<file path="config.mk">
export PLATFORM = ihp-sg13g2
export DESIGN_NAME = flit_assembler
export DESIGN_NICKNAME = d
export VERILOG_FILES = /design/src/rtl/flit_assembler_pkg.sv /design/src/rtl/flit_assembler_checksum_acc.sv /design/src/rtl/flit_assembler.sv
export SDC_FILE = /design/constraint.sdc
export NUM_CORES = 1
export LEC_CHECK = 0
export BUFFER_PORTS_ARGS = -buffer_cell sg13g2_buf_2
export CAP_MARGIN = 15
export CORE_UTILIZATION = 45
export DETAILED_ROUTE_END_ITERATION = 8
export GPL_TIMING_DRIVEN = 0
export PLACE_DENSITY = 0.69
export REMOVE_ABC_BUFFERS = 1
export SLEW_MARGIN = 10
export SYNTH_ARGS = -nofsm -noshare
export SYNTH_HDL_FRONTEND = slang
export SYNTH_SLANG_ARGS = --single-unit
export TNS_END_PERCENT = 10
</file>
<file path="constraint.sdc">
create_clock -name clk -period 2.55 [get_ports clk]
set_clock_uncertainty 0.2 [all_clocks]
set_input_delay 0.1275 -clock clk [delete_from_list [all_inputs] [get_ports clk]]
set_output_delay 0.1275 -clock clk [all_outputs]
set_load 0.02 [all_outputs]
</file>
<file path="src/rtl/flit_assembler_pkg.sv">
// Shared flit layout, error codes and FSM state type for the receive-side
// flit assembler and its checksum accumulator.
package flit_assembler_pkg;

  localparam int PAYLOAD_WIDTH = 30;
  localparam int ID_WIDTH      = 8;

  typedef enum logic [1:0] {
    FLIT_NOPE = 2'b00,
    FLIT_HEAD = 2'b01,
    FLIT_BODY = 2'b10,
    FLIT_TAIL = 2'b11
  } flit_type_t;

  typedef struct packed {
    flit_type_t          ftype;
    logic [ID_WIDTH-1:0] src;
    logic [ID_WIDTH-1:0] dst;
    logic [5:0]          len;
    logic [7:0]          chk;
  } head_flit_t;

  typedef struct packed {
    flit_type_t               ftype;
    logic [PAYLOAD_WIDTH-1:0] payload;
  } data_flit_t;

  typedef union packed {
    head_flit_t head;
    data_flit_t data;
  } flit_t;

  typedef enum logic [2:0] {
    ERR_NONE         = 3'd0,
    ERR_BAD_LEN      = 3'd1,
    ERR_ORPHAN       = 3'd2,
    ERR_UNEXP_HEAD   = 3'd3,
    ERR_EARLY_TAIL   = 3'd4,
    ERR_MISSING_TAIL = 3'd5,
    ERR_CHECKSUM     = 3'd6
  } asm_err_t;

  typedef enum logic [1:0] {
    ST_IDLE = 2'd0,
    ST_RECV = 2'd1,
    ST_HOLD = 2'd2
  } asm_state_t;

  function automatic logic len_in_range(input logic [5:0] len, input int max_len);
    return (len != 6'd0) && (int'(len) <= max_len);
  endfunction

endpackage

</file>
<file path="src/rtl/flit_assembler_checksum_acc.sv">
// Running XOR of the low payload byte of each data flit; clear wins over enable.
module flit_checksum_acc (
  input  logic       clk,
  input  logic       rst_n,
  input  logic       clear,
  input  logic       enable,
  input  logic [7:0] data,
  output logic [7:0] acc
);

  // accumulator register
  always_ff @(posedge clk or negedge rst_n) begin
    if (!rst_n) begin
      acc <= 8'h00;
    end else if (clear) begin
      acc <= 8'h00;
    end else if (enable) begin
      acc <= acc ^ data;
    end
  end

endmodule

</file>
<file path="src/rtl/flit_assembler.sv">
// Validates HEAD/BODY/TAIL framing, length and checksum of incoming flits and
// presents each good frame as one packet word over a valid/ready handshake.
module flit_assembler
  import flit_assembler_pkg::*;
#(
  parameter int FLIT_WIDTH     = 32,
  parameter int MAX_DATA_FLITS = 4,
  parameter int DROP_CNT_WIDTH = 16
) (
  input  logic                                  clk,
  input  logic                                  rst_n,
  input  logic [FLIT_WIDTH-1:0]                 flit_in,
  input  logic                                  flit_valid,
  output logic                                  flit_ready,
  output logic                                  pkt_valid,
  input  logic                                  pkt_ready,
  output logic [ID_WIDTH-1:0]                   pkt_src,
  output logic [ID_WIDTH-1:0]                   pkt_dst,
  output logic [2:0]                            pkt_len,
  output logic [MAX_DATA_FLITS*PAYLOAD_WIDTH-1:0] pkt_data,
  output logic                                  err_valid,
  output logic [2:0]                            err_code,
  output logic [DROP_CNT_WIDTH-1:0]             drop_count
);

  flit_t      flit_s;
  asm_state_t state_r;
  asm_state_t state_nxt_s;
  asm_err_t   err_code_s;
  logic       rdy_en_r;
  logic [2:0] idx_r;
  logic [7:0] chk_r;
  logic [7:0] acc_s;
  logic [7:0] xor_s;
  logic       accept_s;
  logic       len_ok_s;
  logic       last_s;
  logic       start_s;
  logic       store_s;
  logic       hold_s;
  logic       err_s;

  assign flit_s     = flit_in;
  assign flit_ready = rdy_en_r && (state_r != ST_HOLD);
  assign accept_s   = flit_valid && flit_ready;
  assign len_ok_s   = len_in_range(flit_s.head.len, MAX_DATA_FLITS);
  assign last_s     = (idx_r == (pkt_len - 3'd1));
  assign xor_s      = acc_s ^ flit_s.data.payload[7:0];

  flit_checksum_acc u_chk (
    .clk    (clk),
    .rst_n  (rst_n),
    .clear  (start_s),
    .enable (store_s),
    .data   (flit_s.data.payload[7:0]),
    .acc    (acc_s)
  );

  // frame FSM decode: one error at most per cycle, a resync HEAD reports only code 3
  always_comb begin
    state_nxt_s = state_r;
    start_s     = 1'b0;
    store_s     = 1'b0;
    hold_s      = 1'b0;
    err_s       = 1'b0;
    err_code_s  = ERR_NONE;
    case (state_r)
      ST_IDLE: begin
        if (accept_s) begin
          case (flit_s.head.ftype)
            FLIT_HEAD: begin
              if (len_ok_s) begin
                start_s     = 1'b1;
                state_nxt_s = ST_RECV;
              end else begin
                err_s      = 1'b1;
                err_code_s = ERR_BAD_LEN;
              end
            end
            FLIT_BODY, FLIT_TAIL: begin
              err_s      = 1'b1;
              err_code_s = ERR_ORPHAN;
            end
            default: begin
              state_nxt_s = ST_IDLE;
            end
          endcase
        end else begin
          state_nxt_s = ST_IDLE;
        end
      end
      ST_RECV: begin
        if (accept_s) begin
          case (flit_s.head.ftype)
            FLIT_HEAD: begin
              err_s      = 1'b1;
              err_code_s = ERR_UNEXP_HEAD;
              if (len_ok_s) begin
                start_s     = 1'b1;
                state_nxt_s = ST_RECV;
              end else begin
                state_nxt_s = ST_IDLE;
              end
            end
            FLIT_BODY: begin
              store_s = 1'b1;
              if (last_s) begin
                err_s       = 1'b1;
                err_code_s  = ERR_MISSING_TAIL;
                state_nxt_s = ST_IDLE;
              end else begin
                state_nxt_s = ST_RECV;
              end
            end
            FLIT_TAIL: begin
              store_s = 1'b1;
              if (!last_s) begin
                err_s       = 1'b1;
                err_code_s  = ERR_EARLY_TAIL;
                state_nxt_s = ST_IDLE;
              end else if (xor_s == chk_r) begin
                hold_s      = 1'b1;
                state_nxt_s = ST_HOLD;
              end else begin
                err_s       = 1'b1;
                err_code_s  = ERR_CHECKSUM;
                state_nxt_s = ST_IDLE;
              end
            end
            default: begin
              state_nxt_s = ST_RECV;
            end
          endcase
        end else begin
          state_nxt_s = ST_RECV;
        end
      end
      ST_HOLD: begin
        if (pkt_ready) begin
          state_nxt_s = ST_IDLE;
        end else begin
          state_nxt_s = ST_HOLD;
        end
      end
      default: begin
        state_nxt_s = ST_IDLE;
      end
    endcase
  end

  // state, packet assembly and error reporting registers
  always_ff @(posedge clk or negedge rst_n) begin
    if (!rst_n) begin
      state_r    <= ST_IDLE;
      rdy_en_r   <= 1'b0;
      idx_r      <= 3'd0;
      chk_r      <= 8'h00;
      pkt_valid  <= 1'b0;
      pkt_src    <= '0;
      pkt_dst    <= '0;
      pkt_len    <= 3'd0;
      pkt_data   <= '0;
      err_valid  <= 1'b0;
      err_code   <= 3'd0;
      drop_count <= '0;
    end else begin
      state_r   <= state_nxt_s;
      rdy_en_r  <= 1'b1;
      err_valid <= err_s;
      err_code  <= err_s ? err_code_s : ERR_NONE;
      if (err_s && (drop_count != '1)) begin
        drop_count <= drop_count + DROP_CNT_WIDTH'(1);
      end
      if (start_s) begin
        pkt_src  <= flit_s.head.src;
        pkt_dst  <= flit_s.head.dst;
        pkt_len  <= flit_s.head.len[2:0];
        chk_r    <= flit_s.head.chk;
        pkt_data <= '0;
        idx_r    <= 3'd0;
      end else if (store_s) begin
        pkt_data[PAYLOAD_WIDTH*int'(idx_r) +: PAYLOAD_WIDTH] <= flit_s.data.payload;
        idx_r <= idx_r + 3'd1;
      end
      if (hold_s) begin
        pkt_valid <= 1'b1;
      end else if ((state_r == ST_HOLD) && pkt_ready) begin
        pkt_valid <= 1'b0;
      end
    end
  end

endmodule

</file>
==> results.md, run 1 <==
* Hold Crit Start: pkt_data[114]
* Final wirelength at 40.4 mm
* Total core area at between 0.03 and 0.04 sq mm
* # DRC at 0
* DP Area at between 0.015 and 0.02 sq mm
* Seq. cell area at between 0.008 and 0.009 sq mm
* Nets at 1288
* Power per cell area at approximately 450 mW/mm^2
* Highest fanout seen on the critical path at 8
* Initial Util at 0.456
* CTS tree: done
* Worst r2r dst: drop_count[14]
* Worst hold stages at 2
* Min-Delay Path Class: reg2reg
* RD Place Congestion at a little over 0.5
* Yosys cell types at 32
* RSZ-0062 raised after global routing: false
* Worst-Margin Slew at between 400 and 500 ps
* First-pass GRT wire length at between 50 and 60 mm
* Via count of the first global-routing pass at ~8200
* Dpl ws at -85.9 ps
* I/O pin total at approximately 200
* ANT cells at 0
* Input/output buffers at roughly 200
* R2r setup slk at ~100 ps
* Tot Pwr at ~8.9 mW
* Max Freq at 0.408 GHz
* Final hold vios at 0
* Final Cell Area at roughly 0.020 sq mm
* Slack of the critical path at 102 ps
* Clock latency on the worst-skew pair at 380 ps
* Clk sinks at 182
* Ratio of cells with drive above 1 in the final layout at 0.204
* Total GRT Usage at 0.107
* Mapped Avg Cell Area at around 17 sq um
* Vias at 8122
* Worst rel slew slack at 0.835
* Largest net degree at the start of global routing at 17
* Crit. End Element: flip-flop
* Post-Synthesis Cells at 909
* Max VDD drop at between 9 and 10 mV
* Multi-input logic area at 0.00588 sq mm
* Min Tclk post-route at 2450 ps
* Post-synthesis register bit count at 182
* Sequential area share after synthesis at 0.565
* Total of max-cap violations at 0
* Clock root buffer: buf_8
* Synth Cell Area at ~0.016 sq mm
* LEAKAGE at 1050 nW
* Cell count of the worst reg-to-reg path at 11
* Grt ovf at 0
* CTS buffer count at 49
* Worst endpoint required time at between 2000 and 3000 ps
* Clock Path Buffers at 3
* # setup viols final at 0
* Final worst-path cycle share at 0.960
* Yosys warns at 1
* Die Span X at 222 microns
* Initial antenna violation count at 0
* HPWL after detailed placement at 31.0 mm
* Row count at 49
* Via/cell ratio at approximately 6.4
* Clock transition at the registers of the reported paths at approximately 30 ps
* Height of the die at between 200 and 250 microns
* Die area at 0.0494 sq mm
* Fin. max-slew vios at 0
* Synthesis-to-layout area growth at 26.6%
* First-pass DRT Iterations at 5
* N_taps at 0
* Iteration-0 DRC Markers at ~440
* Worst Setup Path Type: reg2reg
* Routed len/inst at about 32 microns
* # H-tree levels at 5
* Hold Path End: pkt_data[114]
* Type of origin of the critical path: flip-flop
* CP Data Arrival Time at between 2000 and 3000 ps
* Leading register cell type out of synthesis: dfrbpq_1
* Failing checks: fanout limit
* Post-route ant nets at 0
* Max-fanout violation count at 1
* Outcome: finished with violations
* Worst reg2reg startpoint: idx_r[0]
* # fillers at approximately 1900
-- placed cells by master (no fill, tap or decap) --
master	instances
buf_2	200
nand2b_1	5
a21o_1	9
buf_16	16
xor2_1	11
dlygate4sd3_1	38
inv_1	50
nand2_2	1
buf_8	33
dfrbpq_1	182
nand3_1	127
mux2_1	16
a221oi_1	9
nor2b_2	3
or2_1	4
nor4_1	5
o21ai_1	179
nor3_1	7
buf_1	131
tiehi	1
and2_1	10
or3_1	2
nand4_1	11
nor4_2	1
and4_1	4
mux4_1	2
a22oi_1	12
inv_2	3
nor2b_1	7
xnor2_1	30
nand2_1	94
nor2_1	33
a21oi_1	24
-- kinds of logic after synthesis --
group / synth area share
AO/OA/AOI/OAI: 0.140
other: 0.000460
buffers and inverters: 0.0623
XOR/XNOR: 0.0377
AND/OR/NAND/NOR: 0.171
flip-flops: 0.565
multiplexers: 0.0232
-- what timing repair did --
| action | 4_1_cts | 5_1_grt |
|---|---|---|
| setup buffers | 0 | 0 |
| pin swaps | 0 | 0 |
| hold buffers | 38 | 0 |
| gates resized for setup | 2 | 3 |
| setup endpoints to repair | 5 | 8 |
| endpoints found under the hold margin | 135 | 0 |
-- worst max path at each step --
stage,from,end,slack [ps],depth (start not counted)
6_report,idx_r[0],drop_count[14],100,11
5_1_grt,idx_r[0],drop_count[15],0.9,11
4_1_cts,idx_r[1],pkt_data[30],60,13
3_5_place_dp,idx_r[1],pkt_data[30],-90,13
3_3_place_gp,idx_r[0],pkt_data[107],-1880,6
2_1_floorplan,idx_r[0],pkt_data[106],-520,6
-- registers in the layout, indices dropped and copies added (netlist names) --
name / cells
pkt_data: 120
drop_count: 16
chk_r: 8
pkt_dst: 8
pkt_src: 8
u_chk.acc: 8
err_code: 3
idx_r: 3
pkt_len: 3
state_r: 2
err_valid: 1
pkt_valid: 1
rdy_en_r: 1
-- routing by layer --
metal / vias up / GRT usage / wire length, microns
Metal4: 2 / 0.000978 / 1300
Metal1: 3993 / - / -
Metal5: - / 0 / 28
Metal3: 215 / 0.181 / 19300
Metal2: 3912 / 0.250 / 19800
-- per-stage QoR --
step / util / hold WS, ps / std cells / TNS, ps
final: 0.578 / 82.3 / 1260 / 0
after global routing: 0.578 / 95.2 / 1260 / 0
after CTS: 0.578 / 84.8 / 1260 / 0
after detailed placement: 0.515 / 78.4 / 1163 / -394
after global placement: 0.486 / 71.7 / 1028 / -242730
after floorplan: - / 24.5 / 832 / -21670
-- area by class of cell --
class | instances | area share
multi-input combinational | 606 | 0.294
clock inverter | 10 | 0.00272
clock buffer | 49 | 0.0753
inverter | 43 | 0.0120
timing repair buffer | 369 | 0.169
sequential | 182 | 0.446
tie | 1 | 0.000363
-- cells in the mapped netlist (3+ instances only) --
cell type	n	area, sq um
xnor2_1	30	435
buf_1	23	167
inv_1	40	218
nor3_1	7	63.5
or2_1	4	36.3
a21o_1	9	114
nand4_1	11	120
mux2_1	16	290
and4_1	4	58.1
and2_1	10	90.7
buf_8	3	70.8
nand2b_1	5	45.4
xor2_1	11	160
nor2b_1	8	72.6
buf_4	8	116
nor2_1	33	240
nand3_1	127	1150
dfrbpq_1	182	8920
nand2_1	94	682
a22oi_1	12	130
buf_2	43	390
o21ai_1	179	1620
nor4_1	5	54.4
a21oi_1	24	218
inv_2	3	21.8
a221oi_1	9	131
-- critical path: stages, from the launching register on --
cell and delay (ps):
dfrbpq_1 170, buf_1 130, buf_1 180, buf_1 200
nor2b_2 160, a22oi_1 100, a21o_1 150, a221oi_1 220
buf_1 220, buf_1 210, nand4_1 210, mux2_1 180
-- where the power goes --
group          switching (mW)  total [mW]  internal, mW
Sequential              0.115        4.37          4.25
Combinational            1.11        1.74         0.636
Clock                   0.932        2.81          1.87
Total                    2.15        8.92          6.76
Power figures use the tool's default switching activity.
==> inputs of run 2 (changes only) <==
==> constraint.sdc (replaced) <==
create_clock -name clk -period 2.5 [get_ports clk]
set_clock_uncertainty 0.2 [all_clocks]
set_input_delay 0.125 -clock clk [delete_from_list [all_inputs] [get_ports clk]]
set_output_delay 0.125 -clock clk [all_outputs]
set_load 0.02 [all_outputs]
==> results.md, run 2 (synthesis gave the netlist of run 1 again) <==
* Outcome: finished with violations
* Failing checks: fanout limit
* Via/cell ratio at 6.42 (-0.41%)
* First-pass GRT wire length at 59.9 mm (unchanged)
* Worst rel slew slack at 0.840 (+0.00553)
* Metal4 routed WL at 1.31 mm (+0.69%)
* # DRC at 0 (unchanged)
* Worst endpoint required time at 2560 ps (-50 ps)
* Post-Place Cells at 1163 (unchanged)
* Initial antenna violation count at 0 (unchanged)
* # setup viols final at 0 (unchanged)
* Max reg flops at 120 (unchanged)
* Max Freq at 0.419 GHz (+2.5%)
* DP Area at 0.0178 sq mm (unchanged)
* CP Data Arrival Time at 2450 ps (-60 ps)
* Height of the die at 222 microns (unchanged)
* Total of max-cap violations at 0 (unchanged)
* CTS buffer count at 49 (unchanged)
* LEAKAGE at 1050 nW (about the same)
* Worst Setup Path Type: reg2reg
* Top sig layer: Metal5
* Top Registers: pkt_data: 120 flops, drop_count: 16 flops
* Row count at 49 (unchanged)
* Iteration-0 DRC Markers at 420 (-5.2%)
* Synthesis-to-layout area growth at 26.7% (about the same)
* Clock root buffer: buf_8
* Most frequent cells in the layout: buf_2 (202), dfrbpq_1 (182), o21ai_1 (179), buf_1 (129), nand3_1 (127)
* Vias at 8089 (-0.41%)
* First-pass DRT Iterations at 4 (-1)
* Most common cell after layout, fill and taps aside: buf_2
* Final hold vios at 0 (unchanged)
* N_taps at 0 (unchanged)
* ANT cells at 0 (unchanged)
* RD Place Congestion at 0.517 (unchanged)
* Fin. max-slew vios at 0 (unchanged)
* HPWL after detailed placement at 31.0 mm (unchanged)
* Die area at 0.0494 sq mm (unchanged)
* I/O pin total at 197 (unchanged)
* Max VDD drop at 9.37 mV (+1.9%)
* Hold Path End: pkt_data[114]
* Slack of the critical path at 111 ps (+8.65 ps)
* Setup_tns at 0 ps (unchanged)
* # H-tree levels at 5 (unchanged)
* Cell count of the worst reg-to-reg path at 11 (unchanged)
* Type of origin of the critical path: flip-flop
* Input/output buffers at 196 (unchanged)
* Total GRT Usage at 0.107 (unchanged)
* Clock Path Buffers at 3 (unchanged)
* Initial Util at 0.456 (unchanged)
* Post-CTS setup buffers at 0 (unchanged)
* Final wirelength at 40.5 mm (about the same)
* RSZ-0062 raised after global routing: false
* Nets at 1288 (unchanged)
* Total core area at 0.0346 sq mm (unchanged)
* Crit. End Element: flip-flop
* Post-route ant nets at 0 (unchanged)
* Largest net degree at the start of global routing at 17 (unchanged)
* Hold Crit Start: pkt_data[114]
* Dpl ws at -136 ps (-50.0 ps)
* Post-Layout Cell Count at 1260 (unchanged)
* Final Cell Area at 0.0200 sq mm (about the same)
* Via count of the first global-routing pass at 8245 (unchanged)
* Min Tclk post-route at 2390 ps (-58.7 ps)
* Routed len/inst at 32.1 microns (about the same)
* Highest fanout seen on the critical path at 8 (unchanged)
* R2r setup slk at 110 ps (about the same)
* Max-fanout violation count at 1 (unchanged)
* Clock transition at the registers of the reported paths at 30 ps (about the same)
* Grt ovf at 0 (unchanged)
* Ratio of cells with drive above 1 in the final layout at 0.206 (+0.00238)
* Largest Register: pkt_data
* Die Span X at 222 microns (unchanged)
* Clk sinks at 182 (unchanged)
* Worst r2r dst: drop_count[14]
* Final worst-path cycle share at 0.956 (-0.00426)
* CTS tree: done
* Power per cell area at 455 mW/mm^2 (+2.0%)
* Worst reg2reg startpoint: idx_r[0]
* Worst hold stages at 2 (unchanged)
* Metal2 wire length at 19.9 mm (+0.51%)
* Min-Delay Path Class: reg2reg
* WL Metal3 at 19.2 mm (-0.42%)
* Worst-Margin Slew at 401 ps (-13.9 ps)
* Clock latency on the worst-skew pair at 380 ps (about the same)
## run 2: cell types whose count changed in the layout (fill, tap and decap cells not counted)
cell    previous run  this run
nor2_1            33        32
buf_2            200       202
buf_1            131       129
nor2_2             0         1
## run 2: worst max-delay path, stage by stage (launching register included)
cell      delay, ps
dfrbpq_1        170
buf_1           130
buf_1           170
buf_1           200
nor2b_2         160
a22oi_1         100
a21o_1          150
a221oi_1        220
buf_2           190
buf_1           190
nand4_1         210
mux2_1          180
## run 2: layout make-up
type	count	area, sq um
fill	1856	14600
sequential	182	8920
multi-input combinational	606	5880
timing repair buffer	369	3390
clock buffer	49	1500
inverter	43	240
clock inverter	10	54.4
tie	1	7.26
## run 2: stage by stage
step | hold WS, ps | util | total power, mW
2_1_floorplan | 22.0 | - | 5.52
3_3_place_gp | 71.7 | 0.486 | 6.10
3_5_place_dp | 78.4 | 0.515 | 6.19
4_1_cts | 84.8 | 0.578 | 9.08
5_1_grt | 95.2 | 0.578 | 9.41
6_report | 82.3 | 0.578 | 9.10
## run 2: worst max-delay path by stage
stage	cells after the start	start	slack, ps	endpoint
2_1_floorplan	6	idx_r[0]	-570	pkt_data[106]
3_3_place_gp	6	idx_r[0]	-1930	pkt_data[107]
3_5_place_dp	13	idx_r[1]	-140	pkt_data[30]
4_1_cts	13	idx_r[1]	6	pkt_data[30]
5_1_grt	12	idx_r[0]	0.3	pkt_data[26]
6_report	11	idx_r[0]	110	drop_count[14]
## run 2: repair_timing
action	CTS	global route
endpoints found under the setup margin	5	14
gates resized for setup	2	6
hold buffers	38	0
endpoints found under the hold margin	136	0
cloned	0	0
## run 2: per-layer routing
metal   vias to the layer above  global-route usage
Metal5                        -                   0
Metal4                        4            0.000978
Metal3                      219               0.181
Metal2                     3879               0.250
Metal1                     3987                   -
## run 2: report_power, final
part	internal (mW)	switching, mW
clock network	1.91	0.951
logic	0.651	1.13
registers	4.34	0.117
total	6.90	2.20
